$ cat src/rtl/gate_bist_pkg.sv
// Shared types and constants for the 2-input gate self-test sequencer.
package gate_bist_pkg;

    typedef enum logic [1:0] {
        StIdle  = 2'd0,
        StWait  = 2'd1,
        StCheck = 2'd2,
        StDone  = 2'd3
    } state_e;

    localparam int unsigned NumVec = 4;

    // Expected gate output indexed by {B,A}
    localparam logic [3:0] TtNand = 4'b0111;
    localparam logic [3:0] TtAnd  = 4'b1000;
    localparam logic [3:0] TtOr   = 4'b1110;
    localparam logic [3:0] TtNor  = 4'b0001;
    localparam logic [3:0] TtXor  = 4'b0110;

endpackage

$ cat src/rtl/gate_bist_ctrl.sv
// Sweeps all four {B,A} vectors into a 2-input gate, waits SETTLE cycles per vector,
// samples C and accumulates a per-vector error mask and failure count.
module gate_bist_ctrl
    import gate_bist_pkg::*;
#(
    parameter int unsigned SETTLE = 1,
    parameter logic [3:0]  TRUTH  = TtNand
) (
    input  logic       clk,
    input  logic       rst,
    input  logic       start,
    input  logic       C,
    output logic       A,
    output logic       B,
    output logic       busy,
    output logic       done,
    output logic       pass,
    output logic [2:0] fail_count,
    output logic [3:0] err_mask
);

    if (SETTLE < 1 || SETTLE > 15) begin : g_bad_settle
        $error("gate_bist_ctrl: SETTLE must be in 1..15");
    end

    localparam logic [3:0] CntLoad = 4'(SETTLE - 1);

    state_e     state_q, state_d;
    logic [1:0] vec_q, vec_d;
    logic [3:0] cnt_q, cnt_d;
    logic [2:0] fail_q, fail_d;
    logic [3:0] err_q, err_d;
    logic [1:0] ab_q, ab_d;

    always_comb begin
        state_d = state_q;
        vec_d   = vec_q;
        cnt_d   = cnt_q;
        fail_d  = fail_q;
        err_d   = err_q;
        unique case (state_q)
            StIdle, StDone: begin
                if (start) begin
                    state_d = StWait;
                    vec_d   = 2'd0;
                    cnt_d   = CntLoad;
                    fail_d  = 3'd0;
                    err_d   = 4'd0;
                end
            end
            StWait: begin
                if (cnt_q == 4'd0) begin
                    state_d = StCheck;
                end else begin
                    cnt_d = cnt_q - 4'd1;
                end
            end
            StCheck: begin
                if (C != TRUTH[vec_q]) begin
                    err_d[vec_q] = 1'b1;
                    fail_d       = fail_q + 3'd1;
                end
                if (vec_q == 2'd3) begin
                    state_d = StDone;
                end else begin
                    vec_d   = vec_q + 2'd1;
                    cnt_d   = CntLoad;
                    state_d = StWait;
                end
            end
            default: state_d = StIdle;
        endcase
        // Registered gate inputs follow the next vector, parked at 0 outside a run
        ab_d = (state_d == StWait || state_d == StCheck) ? vec_d : 2'b00;
    end

    always_ff @(posedge clk or posedge rst) begin
        if (rst) begin
            state_q <= StIdle;
            vec_q   <= 2'd0;
            cnt_q   <= 4'd0;
            fail_q  <= 3'd0;
            err_q   <= 4'd0;
            ab_q    <= 2'b00;
        end else begin
            state_q <= state_d;
            vec_q   <= vec_d;
            cnt_q   <= cnt_d;
            fail_q  <= fail_d;
            err_q   <= err_d;
            ab_q    <= ab_d;
        end
    end

    assign A          = ab_q[0];
    assign B          = ab_q[1];
    assign busy       = (state_q == StWait) || (state_q == StCheck);
    assign done       = (state_q == StDone);
    assign pass       = done && (fail_q == 3'd0);
    assign fail_count = fail_q;
    assign err_mask   = err_q;

endmodule
$ cat config.mk
export PLATFORM = asap7
export DESIGN_NAME = gate_bist_ctrl
export DESIGN_NICKNAME = d
export VERILOG_FILES = /design/src/rtl/gate_bist_pkg.sv /design/src/rtl/gate_bist_ctrl.sv
export SDC_FILE = /design/constraint.sdc
export NUM_CORES = 1
export LEC_CHECK = 0
export BUFFER_PORTS_ARGS = -buffer_cell BUFx2_ASAP7_75t_R
export CAP_MARGIN = 40
export CORE_MARGIN = 1
export CORE_UTILIZATION = 50
export CORNER = TC
export DETAILED_ROUTE_END_ITERATION = 10
export GPL_ROUTABILITY_DRIVEN = 1
export HOLD_SLACK_MARGIN = 10.0
export PLACE_DENSITY = 0.72
export SYNTH_ARGS = -nofsm -noshare
export SYNTH_HDL_FRONTEND = slang
export SYNTH_SLANG_ARGS = --single-unit
$ cat constraint.sdc
# times in ps, capacitances in fF
create_clock -name clk -period 245 [get_ports clk]
set_input_delay 49 -clock clk [delete_from_list [all_inputs] [get_ports clk]]
set_output_delay 49 -clock clk [all_outputs]
set_load 10 [all_outputs]
# Yosys cells after proc, flatten, opt, wreduce, memory -nomap -nowiden
# Cells that the tools add are included.
# W data, S select, Z words.
[op_classes]
n_eq_ne = 11
add_sub_neg = 3
reduce_logical = 11
n_mux = 21
bitwise = 1
div_mod_pow = 0
multipliers = 0
n_lt_le_gt_ge = 2
shift = 0
[ops]
columns = ["operator", "count"]
rows = [
  ["$mux W4", 4],
  ["$mux W2", 6],
  ["$pmux W4 S3", 1],
  ["$eq A2 B2 Y1 const B", 4],
  ["$ne A2 B2 Y1 const B", 4],
  ["$pmux W4 S2", 1],
  ["$mux W3", 2],
  ["$pmux W2 S3", 1],
  ["$pmux W3 S2", 1],
  ["$reduce_and A3 Y1", 2],
  ["$eq A2 B1 Y1 const B", 2],
  ["$logic_not A4 Y1", 1],
  ["$or A4 B4 Y4", 1],
  ["$pmux W2 S2", 1],
  ["$sub A4 B1 Y4 const B", 1],
  ["$add A3 B1 Y3 const B", 1],
  ["$logic_not A3 Y1", 1],
  ["$lt A2 B3 Y1 const B", 1],
  ["$add A2 B1 Y2 const B", 1],
  ["$bmux W1 S2", 1],
  ["$demux W1 S2", 1],
  ["$ge A2 B1 Y1 const B", 1],
  ["$logic_and A1 B1 Y1", 2],
  ["$logic_not A2 Y1", 1],
  ["5 further kinds", 7],
]
[word_totals]
ram_bits = 0
rom_bits = 0
wordCells = 55
memories = 0
latch_bits = 0
regBits = 17
output_inout_bits = 12
input_bits = 4

# Logic depth before layout (Yosys ltp)
# Gate-level depths: netlist of the first run.
[depth]
depth_word = 7
mapped_depth = 6
mapped_depth_nobuf = 4

# Least setup slack after synthesis of the first run
# Ideal clock, no wire load.
[synth_timing]
path_type = "register to output"
startpoint = "register state_q[1]"
endpoint = "output pass"
t_arrival_ps = 252.6
t_required_ps = 196.0
path_slack_ps = -56.6
stages_incl_launch_ff = 4
path_buffers = 1
path_cell_list = "DFFASRHQNx1 -> BUFx2 -> NOR2x1 -> AND4x1"
[synth_between]
elab_chain_len = 2
[synth_rtl]
columns = ["item", "line", "source"]
rows = [
  ["from (decl)", "gate_bist_ctrl.sv:28", "state_e state_q, state_d;"],
  ["from (signal assigned)", "gate_bist_ctrl.sv:79", "state_q <= StIdle;"],
  ["from (signal assigned)", "gate_bist_ctrl.sv:86", "state_q <= state_d;"],
  ["$eq A2 B2 Y1", "gate_bist_ctrl.sv:98", "assign done = (state_q == StDone);"],
  ["net done", "gate_bist_ctrl.sv:16", "output logic done,"],
  ["$logic_and A1 B1 Y1", "gate_bist_ctrl.sv:99", "assign pass = done && (fail_q == 3'd0);"],
  ["to (decl)", "gate_bist_ctrl.sv:17", "output logic pass,"],
]
# The timed path passes the listed nets, and every way through them passes these cells.

# Worst setup path in the final report of the first run
[layout_timing]
startpoint = "register state_q[0]"
endpoint = "output pass"
[layout_between]
elab_chain_len = 2
[layout_rtl]
columns = ["item", "line"]
rows = [
  ["$eq A2 B2 Y1", "gate_bist_ctrl.sv:98"],
  ["$logic_and A1 B1 Y1", "gate_bist_ctrl.sv:99"],
]
# No other way between the ends.

==> impl_metrics.xml, run 1 <==
<?xml version="1.0" encoding="UTF-8"?>
<metrics>
  <group name="drt">
    <metric name="m2_length" unit="um">99</metric>
    <metric name="top_layer" unit="">M5</metric>
    <metric name="drt_iter0_drc" unit="">26</metric>
    <metric name="postRouteWirelength" unit="um">277</metric>
    <metric name="ant_nets" unit="">0</metric>
    <metric name="dr_wl_m4" unit="um">29</metric>
    <metric name="firstDrtPassIters" unit="">2</metric>
    <metric name="num_vias" unit="">1155</metric>
    <metric name="detailroute.wirelength.m3" unit="um">140</metric>
    <metric name="wl_per_cell" unit="um">1.42</metric>
    <metric name="detail_route.vias_per_cell" unit="">5.92</metric>
    <metric name="post-route-drc-count" unit="">0</metric>
  </group>
  <group name="clock_tree">
    <metric name="clockBufferDepth" unit="">2</metric>
    <metric name="clk-insertion-delay-late" unit="ps">45</metric>
    <metric name="tritoncts" unit="">built</metric>
    <metric name="cts.clk_slew.worst_paths" unit="ps">30</metric>
    <metric name="cts_root_buf" unit="">BUFx2</metric>
    <metric name="cts_made_buffers" unit="">3</metric>
    <metric name="clock_sink_count" unit="">17</metric>
    <metric name="h_tree_level_count" unit="">1</metric>
  </group>
  <group name="placement">
    <metric name="io_buffers" unit="">15</metric>
    <metric name="gp_congestion" unit="">0.528</metric>
    <metric name="place_ws" unit="ps">5.28</metric>
    <metric name="detailedPlacementHpwl" unit="um">204</metric>
  </group>
  <group name="sta">
    <metric name="setup_violations" unit="">3</metric>
    <metric name="period_minus_slack" unit="ps">262</metric>
    <metric name="timing.hold.ws" unit="ps">32.9</metric>
    <metric name="max_freq" unit="GHz">3.81</metric>
    <metric name="report.final.slew_viol_count" unit="">0</metric>
    <metric name="hold_viol" unit="">0</metric>
    <metric name="finalWorstSetupSlack" unit="ps">-17.4</metric>
    <metric name="worst-slew-pin-transition" unit="ps">143</metric>
    <metric name="max_slew_margin" unit="%">55.4</metric>
    <metric name="clock-skew-final" unit="ps">3.28</metric>
    <metric name="unrepaired_setup_endpoints_after_global_routing" unit="">yes</metric>
    <metric name="final_min_period_over_clock_period" unit="%">107</metric>
  </group>
  <group name="setup_path">
    <metric name="critPathRequiredTime" unit="ps">196</metric>
    <metric name="startpoint_types" unit="">register</metric>
    <metric name="crit_path_end_kind" unit="">output pin</metric>
    <metric name="reg2reg_from" unit="">state_q[1]</metric>
    <metric name="timing.rr.end" unit="">fail_count[2]</metric>
    <metric name="reg2regPathDepth" unit="">6</metric>
    <metric name="crit_arrival" unit="ps">213</metric>
    <metric name="timing.setup.critical_path_class" unit="">reg2out</metric>
    <metric name="critical_path.max_fanout" unit="">4</metric>
    <metric name="setup.reg_to_reg.worst_slack" unit="ps">5</metric>
  </group>
  <group name="synthesis">
    <metric name="share_of_yosys_cell_area_claimed_by_the_top_area_cell_type" unit="%">42.7</metric>
    <metric name="synth.top_cells.by_area" unit="">DFFASRHQNx1 (43%), AOI21x1 (5.4%), AO21x1 (4.6%)</metric>
    <metric name="async_reset_ff_share" unit="%">100</metric>
    <metric name="syn_area" unit="um^2">15.1</metric>
    <metric name="ys_ff_latch" unit="">17</metric>
    <metric name="synthMostInstantiatedCell" unit="">DFFASRHQNx1</metric>
    <metric name="yosysSeqAreaShare" unit="%">42.7</metric>
    <metric name="post_synth.cell_area_avg" unit="um^2">0.143</metric>
    <metric name="yosys.area.top_type" unit="">DFFASRHQNx1</metric>
    <metric name="yosys_warnings" unit="">1</metric>
    <metric name="synth_top_flop_cell" unit="">DFFASRHQNx1</metric>
    <metric name="synth.distinct_cells" unit="">33</metric>
    <metric name="synth_cells" unit="">106</metric>
    <metric name="synth_common_cells" unit="">DFFASRHQNx1 (17), INVx1 (15), AO21x1 (8)</metric>
  </group>
  <group name="power">
    <metric name="total_leakage_power" unit="uW">0.0152</metric>
    <metric name="max-vdd-ir-drop" unit="uV">15200</metric>
    <metric name="power_density" unit="nW/um^2">29400</metric>
  </group>
  <group name="run_status">
    <metric name="status" unit="">finished with violations</metric>
    <metric name="violations" unit="">setup timing</metric>
  </group>
  <group name="job">
    <metric name="max_cap_viol_count" unit="">0</metric>
  </group>
  <group name="cells_and_area">
    <metric name="antenna-diode-count" unit="">0</metric>
    <metric name="drive_gt1_share" unit="%">43.2</metric>
    <metric name="finish.net_count" unit="">160</metric>
    <metric name="area_growth" unit="%">33.5</metric>
  </group>
  <group name="grt">
    <metric name="grt_max_degree" unit="">18</metric>
    <metric name="grt.total_usage" unit="%">6.28</metric>
    <metric name="grt_first_pass_wirelength" unit="um">462</metric>
    <metric name="first_global_vias" unit="">1067</metric>
    <metric name="gr-total-overflow" unit="">0</metric>
  </group>
  <group name="min_path">
    <metric name="worstHoldPathType" unit="">in2async</metric>
  </group>
  <group name="floorplanning">
    <metric name="num_rows" unit="">20</metric>
    <metric name="start_util" unit="%">51.3</metric>
    <metric name="io_pins" unit="">16</metric>
    <metric name="fp.dieArea" unit="um^2">56.2</metric>
    <metric name="vert_die_dim" unit="um">7.50</metric>
    <metric name="fp.coreArea" unit="um^2">29.5</metric>
    <metric name="floorplan.die.width" unit="um">7.50</metric>
  </group>
</metrics>
report_power, final:
group / internal (uW) / switching (uW) / leakage [uW]
combinational: 179 / 241 / 0.0123
sequential: 108 / 21.4 / 0.00263
clock: 16.7 / 26.1 / 0.000273
flip-flops by register name, indices dropped and copies added, names as in the netlist:
signal	cells
ab_q	2
cnt_q	4
err_mask	4
fail_count	3
state_q	2
vec_q	2
routing by layer:
layer | global-route usage, % | vias up
M3 | 12.3 | 72
M4 | 2.61 | 11
M7 | 0 | -
M1 | - | 445
M5 | 2.44 | 0
M2 | 13.5 | 627
M6 | 0 | 0
through the flow:
| step | instances | util, % | cell area [um^2] | setup TNS, ps | total power [uW] |
|---|---|---|---|---|---|
| 6_report | 195 | 68.5 | 20.2 | -39.4 | 593 |
| 3_5_place_dp | 183 | 63.5 | 18.7 | 0 | 501 |
| 2_1_floorplan | 122 | - | 16.0 | -8.90 | 428 |
| 4_1_cts | 192 | 67.0 | 19.7 | -25.5 | 576 |
| 5_1_grt | 195 | 68.5 | 20.2 | -54.6 | 610 |
| 3_3_place_gp | 183 | 63.5 | 18.7 | 0 | 499 |
cells by family (layout without fill, tap and decap cells):
group,count (synthesis),after routing,synth area share (%)
other cells,1,17,0.290
simple gates,30,30,20.8
xor+xnor,1,1,1.06
buf+inv,22,55,8.20
flops,17,17,42.7
compound gates,35,35,27.0
worst max-delay path by stage:
stage	slack (ps)	start	endpoint	depth (start not counted)
final	-17	state_q[0]	pass	4
after global routing	-22	state_q[0]	pass	4
after CTS	-16	state_q[1]	pass	4
after detailed placement	5	state_q[0]	ab_q[0]	5
after global placement	7	state_q[0]	pass	4
after floorplan	-9	state_q[1]	pass	3
what timing repair did:
item,4_1_cts,5_1_grt
hold buffers,0,0
gates resized for setup,12,2
cloned,0,0
setup buffers,5,3
pin swaps,2,1
setup endpoints to repair,4,5
area by class of cell:
class	count	area [um^2]
Timing Repair Buffer	34	3.27
Clock buffer	4	0.292
Tie cell	17	0.744
Sequential cell	17	6.44
Fill cell	163	9.29
Tap cell	40	1.17
Multi-Input combinational cell	66	7.45
Inverter	17	0.802
worst max-delay path: stages, from the launching register on:
cell and delay (ps):
DFFASRHQNx1 70, BUFx6f 26, NOR2x2 10, AND4x2 36
BUFx6f 24
placed cells by master, fill, tap and decap left out, types with 2 or more instances in the layout:
cell type,n
BUFx6f,5
AND2x2,5
AO21x1,8
AOI21x1,7
OA21x2,6
NAND2x1,6
BUFx3,16
NOR3x1,2
INVx2,4
AO32x1,2
OAI21x1,2
BUFx2,16
AOI22x1,2
OR2x2,4
TIEHIx1,17
NOR2x1,3
DFFASRHQNx1,17
INVx1,13
AO221x1,2
AND5x1,2
AND3x1,2
(Power assumes the default switching activity.)
==> run 2, diff against run 1 <==
--- a/config.mk
+++ b/config.mk
@@ -13,7 +13,8 @@
 export DETAILED_ROUTE_END_ITERATION = 10
 export GPL_ROUTABILITY_DRIVEN = 1
 export HOLD_SLACK_MARGIN = 10.0
-export PLACE_DENSITY = 0.72
+export PLACE_DENSITY = 0.82
 export SYNTH_ARGS = -nofsm -noshare
 export SYNTH_HDL_FRONTEND = slang
 export SYNTH_SLANG_ARGS = --single-unit
+export TNS_END_PERCENT = 100
==> run 2 against run 1 <==
Against the previous run:
- the flow still finishes with violations (setup timing)
- non-clock buffer count did not move
- worst setup slack improved by 6.4 ps
- routed wire length fell by 4.0%
==> impl_metrics.xml, run 2 (synthesized netlist as in run 1, its figures left out) <==
<?xml version="1.0" encoding="UTF-8"?>
<metrics>
  <group name="floorplanning">
    <metric name="vert_die_dim" unit="um">7.50</metric>
    <metric name="fp.dieArea" unit="um^2">56.2</metric>
    <metric name="fp.coreArea" unit="um^2">29.5</metric>
    <metric name="num_rows" unit="">20</metric>
    <metric name="floorplan.die.width" unit="um">7.50</metric>
    <metric name="io_pins" unit="">16</metric>
    <metric name="start_util" unit="%">51.3</metric>
  </group>
  <group name="power">
    <metric name="power_density" unit="nW/um^2">29200</metric>
    <metric name="p_switching" unit="uW">285</metric>
    <metric name="clock_power_share" unit="%">6.9</metric>
    <metric name="total_leakage_power" unit="uW">0.0147</metric>
    <metric name="max-vdd-ir-drop" unit="uV">13700</metric>
    <metric name="power_frac_comb" unit="%">70.1</metric>
    <metric name="seq_power_share" unit="%">23.0</metric>
    <metric name="p_int" unit="uW">298</metric>
    <metric name="power_switching_share" unit="%">49.0</metric>
  </group>
  <group name="sta">
    <metric name="worst-slew-pin-transition" unit="ps">137</metric>
    <metric name="setup_violations" unit="">2</metric>
    <metric name="period_minus_slack" unit="ps">256</metric>
    <metric name="max_slew_margin" unit="%">57.1</metric>
    <metric name="hold_viol" unit="">0</metric>
    <metric name="unrepaired_setup_endpoints_after_global_routing" unit="">yes</metric>
    <metric name="final_min_period_over_clock_period" unit="%">104</metric>
    <metric name="clock-skew-final" unit="ps">3.36</metric>
    <metric name="finalWorstSetupSlack" unit="ps">-10.9</metric>
    <metric name="max_freq" unit="GHz">3.91</metric>
    <metric name="report.final.slew_viol_count" unit="">0</metric>
  </group>
  <group name="drt">
    <metric name="detail_route.vias_per_cell" unit="">5.73</metric>
    <metric name="drt_iter0_drc" unit="">10</metric>
    <metric name="wl_per_cell" unit="um">1.36</metric>
    <metric name="num_vias" unit="">1117</metric>
    <metric name="post-route-drc-count" unit="">0</metric>
    <metric name="ant_nets" unit="">0</metric>
    <metric name="firstDrtPassIters" unit="">3</metric>
    <metric name="postRouteWirelength" unit="um">266</metric>
  </group>
  <group name="setup_path">
    <metric name="crit_arrival" unit="ps">207</metric>
    <metric name="crit_chain" unit="">NOR2x2 &gt; AND4x2 &gt; BUFx6f</metric>
    <metric name="critical_path.max_stage_delay" unit="ps">84</metric>
    <metric name="worst_path_max_delay_cell" unit="">DFFASRHQNx1</metric>
    <metric name="startpoint_types" unit="">register</metric>
    <metric name="reg2reg_from" unit="">state_q[1]</metric>
    <metric name="critical-path-top-delay-family" unit="">flip-flops</metric>
    <metric name="worst_setup_path_startpoint" unit="">state_q[1]</metric>
    <metric name="critPathBufInv" unit="">1</metric>
    <metric name="crit_path_end_kind" unit="">output pin</metric>
    <metric name="critPathRequiredTime" unit="ps">196</metric>
    <metric name="critical_path.max_fanout" unit="">4</metric>
    <metric name="timing.setup.critical_path_class" unit="">reg2out</metric>
  </group>
  <group name="grt">
    <metric name="global_route.usage.m4" unit="%">2.10</metric>
    <metric name="first_global_vias" unit="">1067</metric>
    <metric name="grt_max_degree" unit="">18</metric>
    <metric name="grt.busiest_layer" unit="">M2</metric>
    <metric name="grtUsagem2" unit="%">12.8</metric>
    <metric name="grt_use_m3" unit="%">12.6</metric>
    <metric name="grt.total_usage" unit="%">6.15</metric>
    <metric name="gr-total-overflow" unit="">0</metric>
    <metric name="grt_first_pass_wirelength" unit="um">452</metric>
  </group>
  <group name="cells_and_area">
    <metric name="seq_area" unit="um^2">6.44</metric>
    <metric name="drive_gt1_share" unit="%">42.6</metric>
    <metric name="final_util" unit="%">67.8</metric>
    <metric name="multiInputGateArea" unit="um^2">7.45</metric>
    <metric name="antenna-diode-count" unit="">0</metric>
    <metric name="finish.net_count" unit="">160</metric>
    <metric name="area_growth" unit="%">32.1</metric>
    <metric name="layout.cells.non_filler" unit="">195</metric>
    <metric name="n_fill_cell" unit="">153</metric>
    <metric name="leading_cell_types_in_the_layout_fill_and_taps_excluded" unit="">BUFx3 (19), DFFASRHQNx1 (17), TIEHIx1 (17)</metric>
    <metric name="layout.cells.most_common" unit="">BUFx3</metric>
  </group>
  <group name="clock_tree">
    <metric name="cts.clk_slew.worst_paths" unit="ps">27</metric>
    <metric name="cts_made_buffers" unit="">3</metric>
    <metric name="cts_root_buf" unit="">BUFx2</metric>
    <metric name="clockBufferDepth" unit="">2</metric>
    <metric name="clock_sink_count" unit="">17</metric>
    <metric name="clk-insertion-delay-late" unit="ps">44</metric>
    <metric name="h_tree_level_count" unit="">1</metric>
    <metric name="tritoncts" unit="">built</metric>
  </group>
  <group name="min_path">
    <metric name="worstHoldPathType" unit="">in2async</metric>
  </group>
  <group name="placement">
    <metric name="io_buffers" unit="">15</metric>
    <metric name="placed_cells_incl_taps" unit="">183</metric>
    <metric name="detailedPlacementHpwl" unit="um">210</metric>
    <metric name="gp_congestion" unit="">0.511</metric>
  </group>
  <group name="job">
    <metric name="max_cap_viol_count" unit="">0</metric>
  </group>
  <group name="run_status">
    <metric name="violations" unit="">setup timing</metric>
    <metric name="status" unit="">finished with violations</metric>
  </group>
</metrics>
## run 2: cell types whose count changed in the layout (fill, tap and decap cells not counted)
cell	change
BUFx3	+3
INVx2	-2
BUFx12f	-1
BUFx2	-1
BUFx6f	-1
INVx1	+1
INVx4	+1
## run 2: layout make-up
| class | instances | share of cell area [%] |
|---|---|---|
| flip-flops and latches | 17 | 32.3 |
| multi-input cells | 66 | 37.3 |
| well taps | 40 | 5.84 |
| inverters | 17 | 4.09 |
| clock buffers | 4 | 1.46 |
| repair buffers | 34 | 15.3 |
| tie cells | 17 | 3.73 |
## run 2: what timing repair did
| action | 4_1_cts | 5_1_grt |
|---|---|---|
| pin swaps | 1 | 1 |
| hold buffers | 0 | 0 |
| hold endpoints to repair | 0 | 0 |
| setup buffers | 5 | 3 |
| gates resized for setup | 9 | 6 |
| setup endpoints to repair | 3 | 10 |
## run 2: path summary, 6_finish.rpt
path	cells after the start	to	slack (ps)
setup reg to reg	5	err_mask[0]	2
setup / recovery	3	pass	-11
min in group clk	4	fail_count[0]	46
max in group asynchronous	2	fail_count[1]	184
hold / removal	2	cnt_q[2]	33
hold reg to reg	1	err_mask[2]	57
## run 2: stage by stage
step                power, uW  worst slack, ps  cell area, um^2  hold slack, ps  TNS [ps]
detailed placement        496             4.11             18.6            58.7         0
finish                    583            -10.9             20.0            33.3     -19.7
floorplan                 428            -8.90             16.0            56.3     -8.90
global placement          491             8.31             18.6            58.2         0
CTS                       568            -9.97             19.6            33.8     -16.3
global route              603            -19.2             20.0            35.6     -44.7
## run 2: power groups by stage
stage	combinational, uW	clock, uW	sequential (uW)
2_1_floorplan	288	0	140
5_1_grt	422	44.7	136
4_1_cts	392	41.5	134
3_5_place_dp	357	0	140
3_3_place_gp	352	0	139
6_report	409	40.3	134
## run 2: metal layers
metal | routed length [um] | share of wire [%] | up-vias
M7 | 0 | 0 | -
M6 | 0 | 0 | 0
M5 | 8 | 3.0 | 0
M4 | 26 | 9.8 | 12
M3 | 136 | 51 | 67
M2 | 94 | 35 | 593
M1 | - | - | 445
==> run 3, diff against run 2 <==
--- a/config.mk
+++ b/config.mk
@@ -10,6 +10,7 @@
 export CORE_MARGIN = 1
 export CORE_UTILIZATION = 50
 export CORNER = TC
+export CTS_BUF_LIST = BUFx4_ASAP7_75t_R BUFx8_ASAP7_75t_R BUFx16f_ASAP7_75t_R
 export DETAILED_ROUTE_END_ITERATION = 10
 export GPL_ROUTABILITY_DRIVEN = 1
 export HOLD_SLACK_MARGIN = 10.0
==> run 3 against run 2 <==
Against the previous run:
- the run still ends with setup timing unresolved
- combinational power decreased by 1%
- sequential share of layout area is 0.12 points higher
- flip-flop and latch count is the same
- critical path depth did not move
- clock power is 33% higher
- die area is the same
- final area decreased by 0.37%
- cell count fell by 1.0%
- power up 1.4%
- critical endpoint unchanged
- highest routed layer unchanged
==> impl_metrics.xml, run 3 (synthesized netlist as in run 1, its figures left out) <==
<?xml version="1.0" encoding="UTF-8"?>
<metrics>
  <group name="sta">
    <metric name="max_slew_margin" unit="%">56.2</metric>
    <metric name="setup_violations" unit="">2</metric>
    <metric name="unrepaired_setup_endpoints_after_global_routing" unit="">yes</metric>
    <metric name="worst-slew-pin-transition" unit="ps">140</metric>
    <metric name="period_minus_slack" unit="ps">256</metric>
    <metric name="summed_negative_setup_slack_over_all_endpoints" unit="ps">-19.6</metric>
    <metric name="hold_viol" unit="">0</metric>
    <metric name="finalWorstSetupSlack" unit="ps">-10.8</metric>
    <metric name="clock-skew-final" unit="ps">2.29</metric>
    <metric name="final_min_period_over_clock_period" unit="%">104</metric>
    <metric name="max_freq" unit="GHz">3.91</metric>
    <metric name="report.final.slew_viol_count" unit="">0</metric>
  </group>
  <group name="grt">
    <metric name="grt_first_pass_wirelength" unit="um">454</metric>
    <metric name="grt.total_usage" unit="%">6.23</metric>
    <metric name="first_global_vias" unit="">1076</metric>
    <metric name="gr-total-overflow" unit="">0</metric>
    <metric name="grt_max_degree" unit="">18</metric>
  </group>
  <group name="floorplanning">
    <metric name="vert_die_dim" unit="um">7.50</metric>
    <metric name="start_util" unit="%">51.3</metric>
    <metric name="io_pins" unit="">16</metric>
    <metric name="fp.dieArea" unit="um^2">56.2</metric>
    <metric name="num_rows" unit="">20</metric>
    <metric name="fp.coreArea" unit="um^2">29.5</metric>
    <metric name="floorplan.die.width" unit="um">7.50</metric>
  </group>
  <group name="setup_path">
    <metric name="worst_path_max_delay_cell" unit="">DFFASRHQNx1</metric>
    <metric name="startpoint_types" unit="">register</metric>
    <metric name="crit_chain" unit="">NOR2x2 &gt; AND4x2 &gt; BUFx6f</metric>
    <metric name="critical_path.max_fanout" unit="">3</metric>
    <metric name="crit_arrival" unit="ps">207</metric>
    <metric name="critPathRequiredTime" unit="ps">196</metric>
    <metric name="critical_path.max_stage_delay" unit="ps">78</metric>
    <metric name="timing.setup.critical_path_class" unit="">reg2out</metric>
    <metric name="crit_path_end_kind" unit="">output pin</metric>
  </group>
  <group name="clock_tree">
    <metric name="h_tree_level_count" unit="">1</metric>
    <metric name="cts.clk_slew.worst_paths" unit="ps">19</metric>
    <metric name="clock_sink_count" unit="">17</metric>
    <metric name="tritoncts" unit="">built</metric>
    <metric name="clockBufferDepth" unit="">2</metric>
    <metric name="cts_made_buffers" unit="">3</metric>
    <metric name="clk-insertion-delay-late" unit="ps">50</metric>
    <metric name="cts_root_buf" unit="">BUFx4</metric>
  </group>
  <group name="power">
    <metric name="max-vdd-ir-drop" unit="uV">13800</metric>
    <metric name="p_switching" unit="uW">285</metric>
    <metric name="clock_power_share" unit="%">9.1</metric>
    <metric name="power_switching_share" unit="%">48.2</metric>
    <metric name="p_int" unit="uW">306</metric>
    <metric name="seq_power_share" unit="%">22.6</metric>
    <metric name="power_frac_comb" unit="%">68.3</metric>
    <metric name="power_density" unit="nW/um^2">29700</metric>
    <metric name="total_leakage_power" unit="uW">0.0146</metric>
  </group>
  <group name="cells_and_area">
    <metric name="finish.net_count" unit="">158</metric>
    <metric name="final_util" unit="%">67.5</metric>
    <metric name="antenna-diode-count" unit="">0</metric>
    <metric name="drive_gt1_share" unit="%">41.8</metric>
    <metric name="final_cell_area" unit="um^2">19.9</metric>
    <metric name="leading_cell_types_in_the_layout_fill_and_taps_excluded" unit="">DFFASRHQNx1 (17), TIEHIx1 (17), BUFx3 (17)</metric>
    <metric name="area_growth" unit="%">31.7</metric>
  </group>
  <group name="placement">
    <metric name="detailedPlacementHpwl" unit="um">210</metric>
    <metric name="io_buffers" unit="">15</metric>
    <metric name="gp_congestion" unit="">0.511</metric>
    <metric name="placed_area" unit="um^2">18.6</metric>
  </group>
  <group name="job">
    <metric name="max_cap_viol_count" unit="">0</metric>
  </group>
  <group name="drt">
    <metric name="drt_iter0_drc" unit="">10</metric>
    <metric name="postRouteWirelength" unit="um">277</metric>
    <metric name="detail_route.vias_per_cell" unit="">6.03</metric>
    <metric name="firstDrtPassIters" unit="">2</metric>
    <metric name="ant_nets" unit="">0</metric>
    <metric name="wl_per_cell" unit="um">1.44</metric>
    <metric name="post-route-drc-count" unit="">0</metric>
    <metric name="num_vias" unit="">1164</metric>
  </group>
  <group name="run_status">
    <metric name="status" unit="">finished with violations</metric>
    <metric name="violations" unit="">setup timing</metric>
  </group>
  <group name="min_path">
    <metric name="worstHoldPathType" unit="">in2async</metric>
  </group>
</metrics>
## run 3: cell count changes in the layout (fill, tap and decap cells not counted), sizes merged
cell	delta
BUF	-2
## run 3: final cells by class
type | instances | area, um^2
clock buffers | 4 | 0.408
fillers | 161 | 9.56
inverters | 17 | 0.802
multi-input cells | 66 | 7.45
flip-flops and latches | 17 | 6.44
well taps | 40 | 1.17
tie cells | 17 | 0.744
repair buffers | 32 | 2.87
## run 3: layer usage
metal  global-route usage, %  wire length [um]
M7                         0                 0
M6                         0                 0
M5                      2.37                 7
M4                      2.10                28
M3                      13.1               146
M2                      12.8                95
## run 3: power by group through the flow
stage          clock [uW]  combinational, uW  sequential, uW
4_1_cts              54.3                391             134
5_1_grt              57.5                416             136
6_report             53.5                404             134
3_5_place_dp            0                357             140
3_3_place_gp            0                352             139
2_1_floorplan           0                288             140
## run 3: critical path, delay by kind of cell (launching register included)
kind	cells	cell delay [ps]
AND/OR/NAND/NOR	2	54
flip-flops	1	78
buffers and inverters	1	24
## run 3: what timing repair did
action	in CTS	in global routing
hold buffers	0	0
pin swaps	2	2
setup buffers	4	2
endpoints found under the setup margin	3	10
gates resized for setup	9	5
## run 3: worst paths after layout
check,from,to,slack (ps),cells past startpoint
worst max-delay path,state_q[0],pass,-11,3
worst min-delay path,rst,cnt_q[2],28,2
worst max register to register,state_q[0],cnt_q[1],2,6
worst min register to register,err_mask[2],err_mask[2],58,1
max in group asynchronous,rst,fail_count[2],189,2
min in group clk,start,fail_count[0],43,4
## run 3: through the flow
step	hold slack (ps)	setup WS [ps]	power (uW)	instances
floorplan	56.3	-8.90	428	122
global placement	58.2	8.31	491	183
detailed placement	58.7	4.11	496	183
CTS	29.5	-11.3	579	191
global route	32.6	-15.6	609	193
finish	28.2	-10.8	591	193
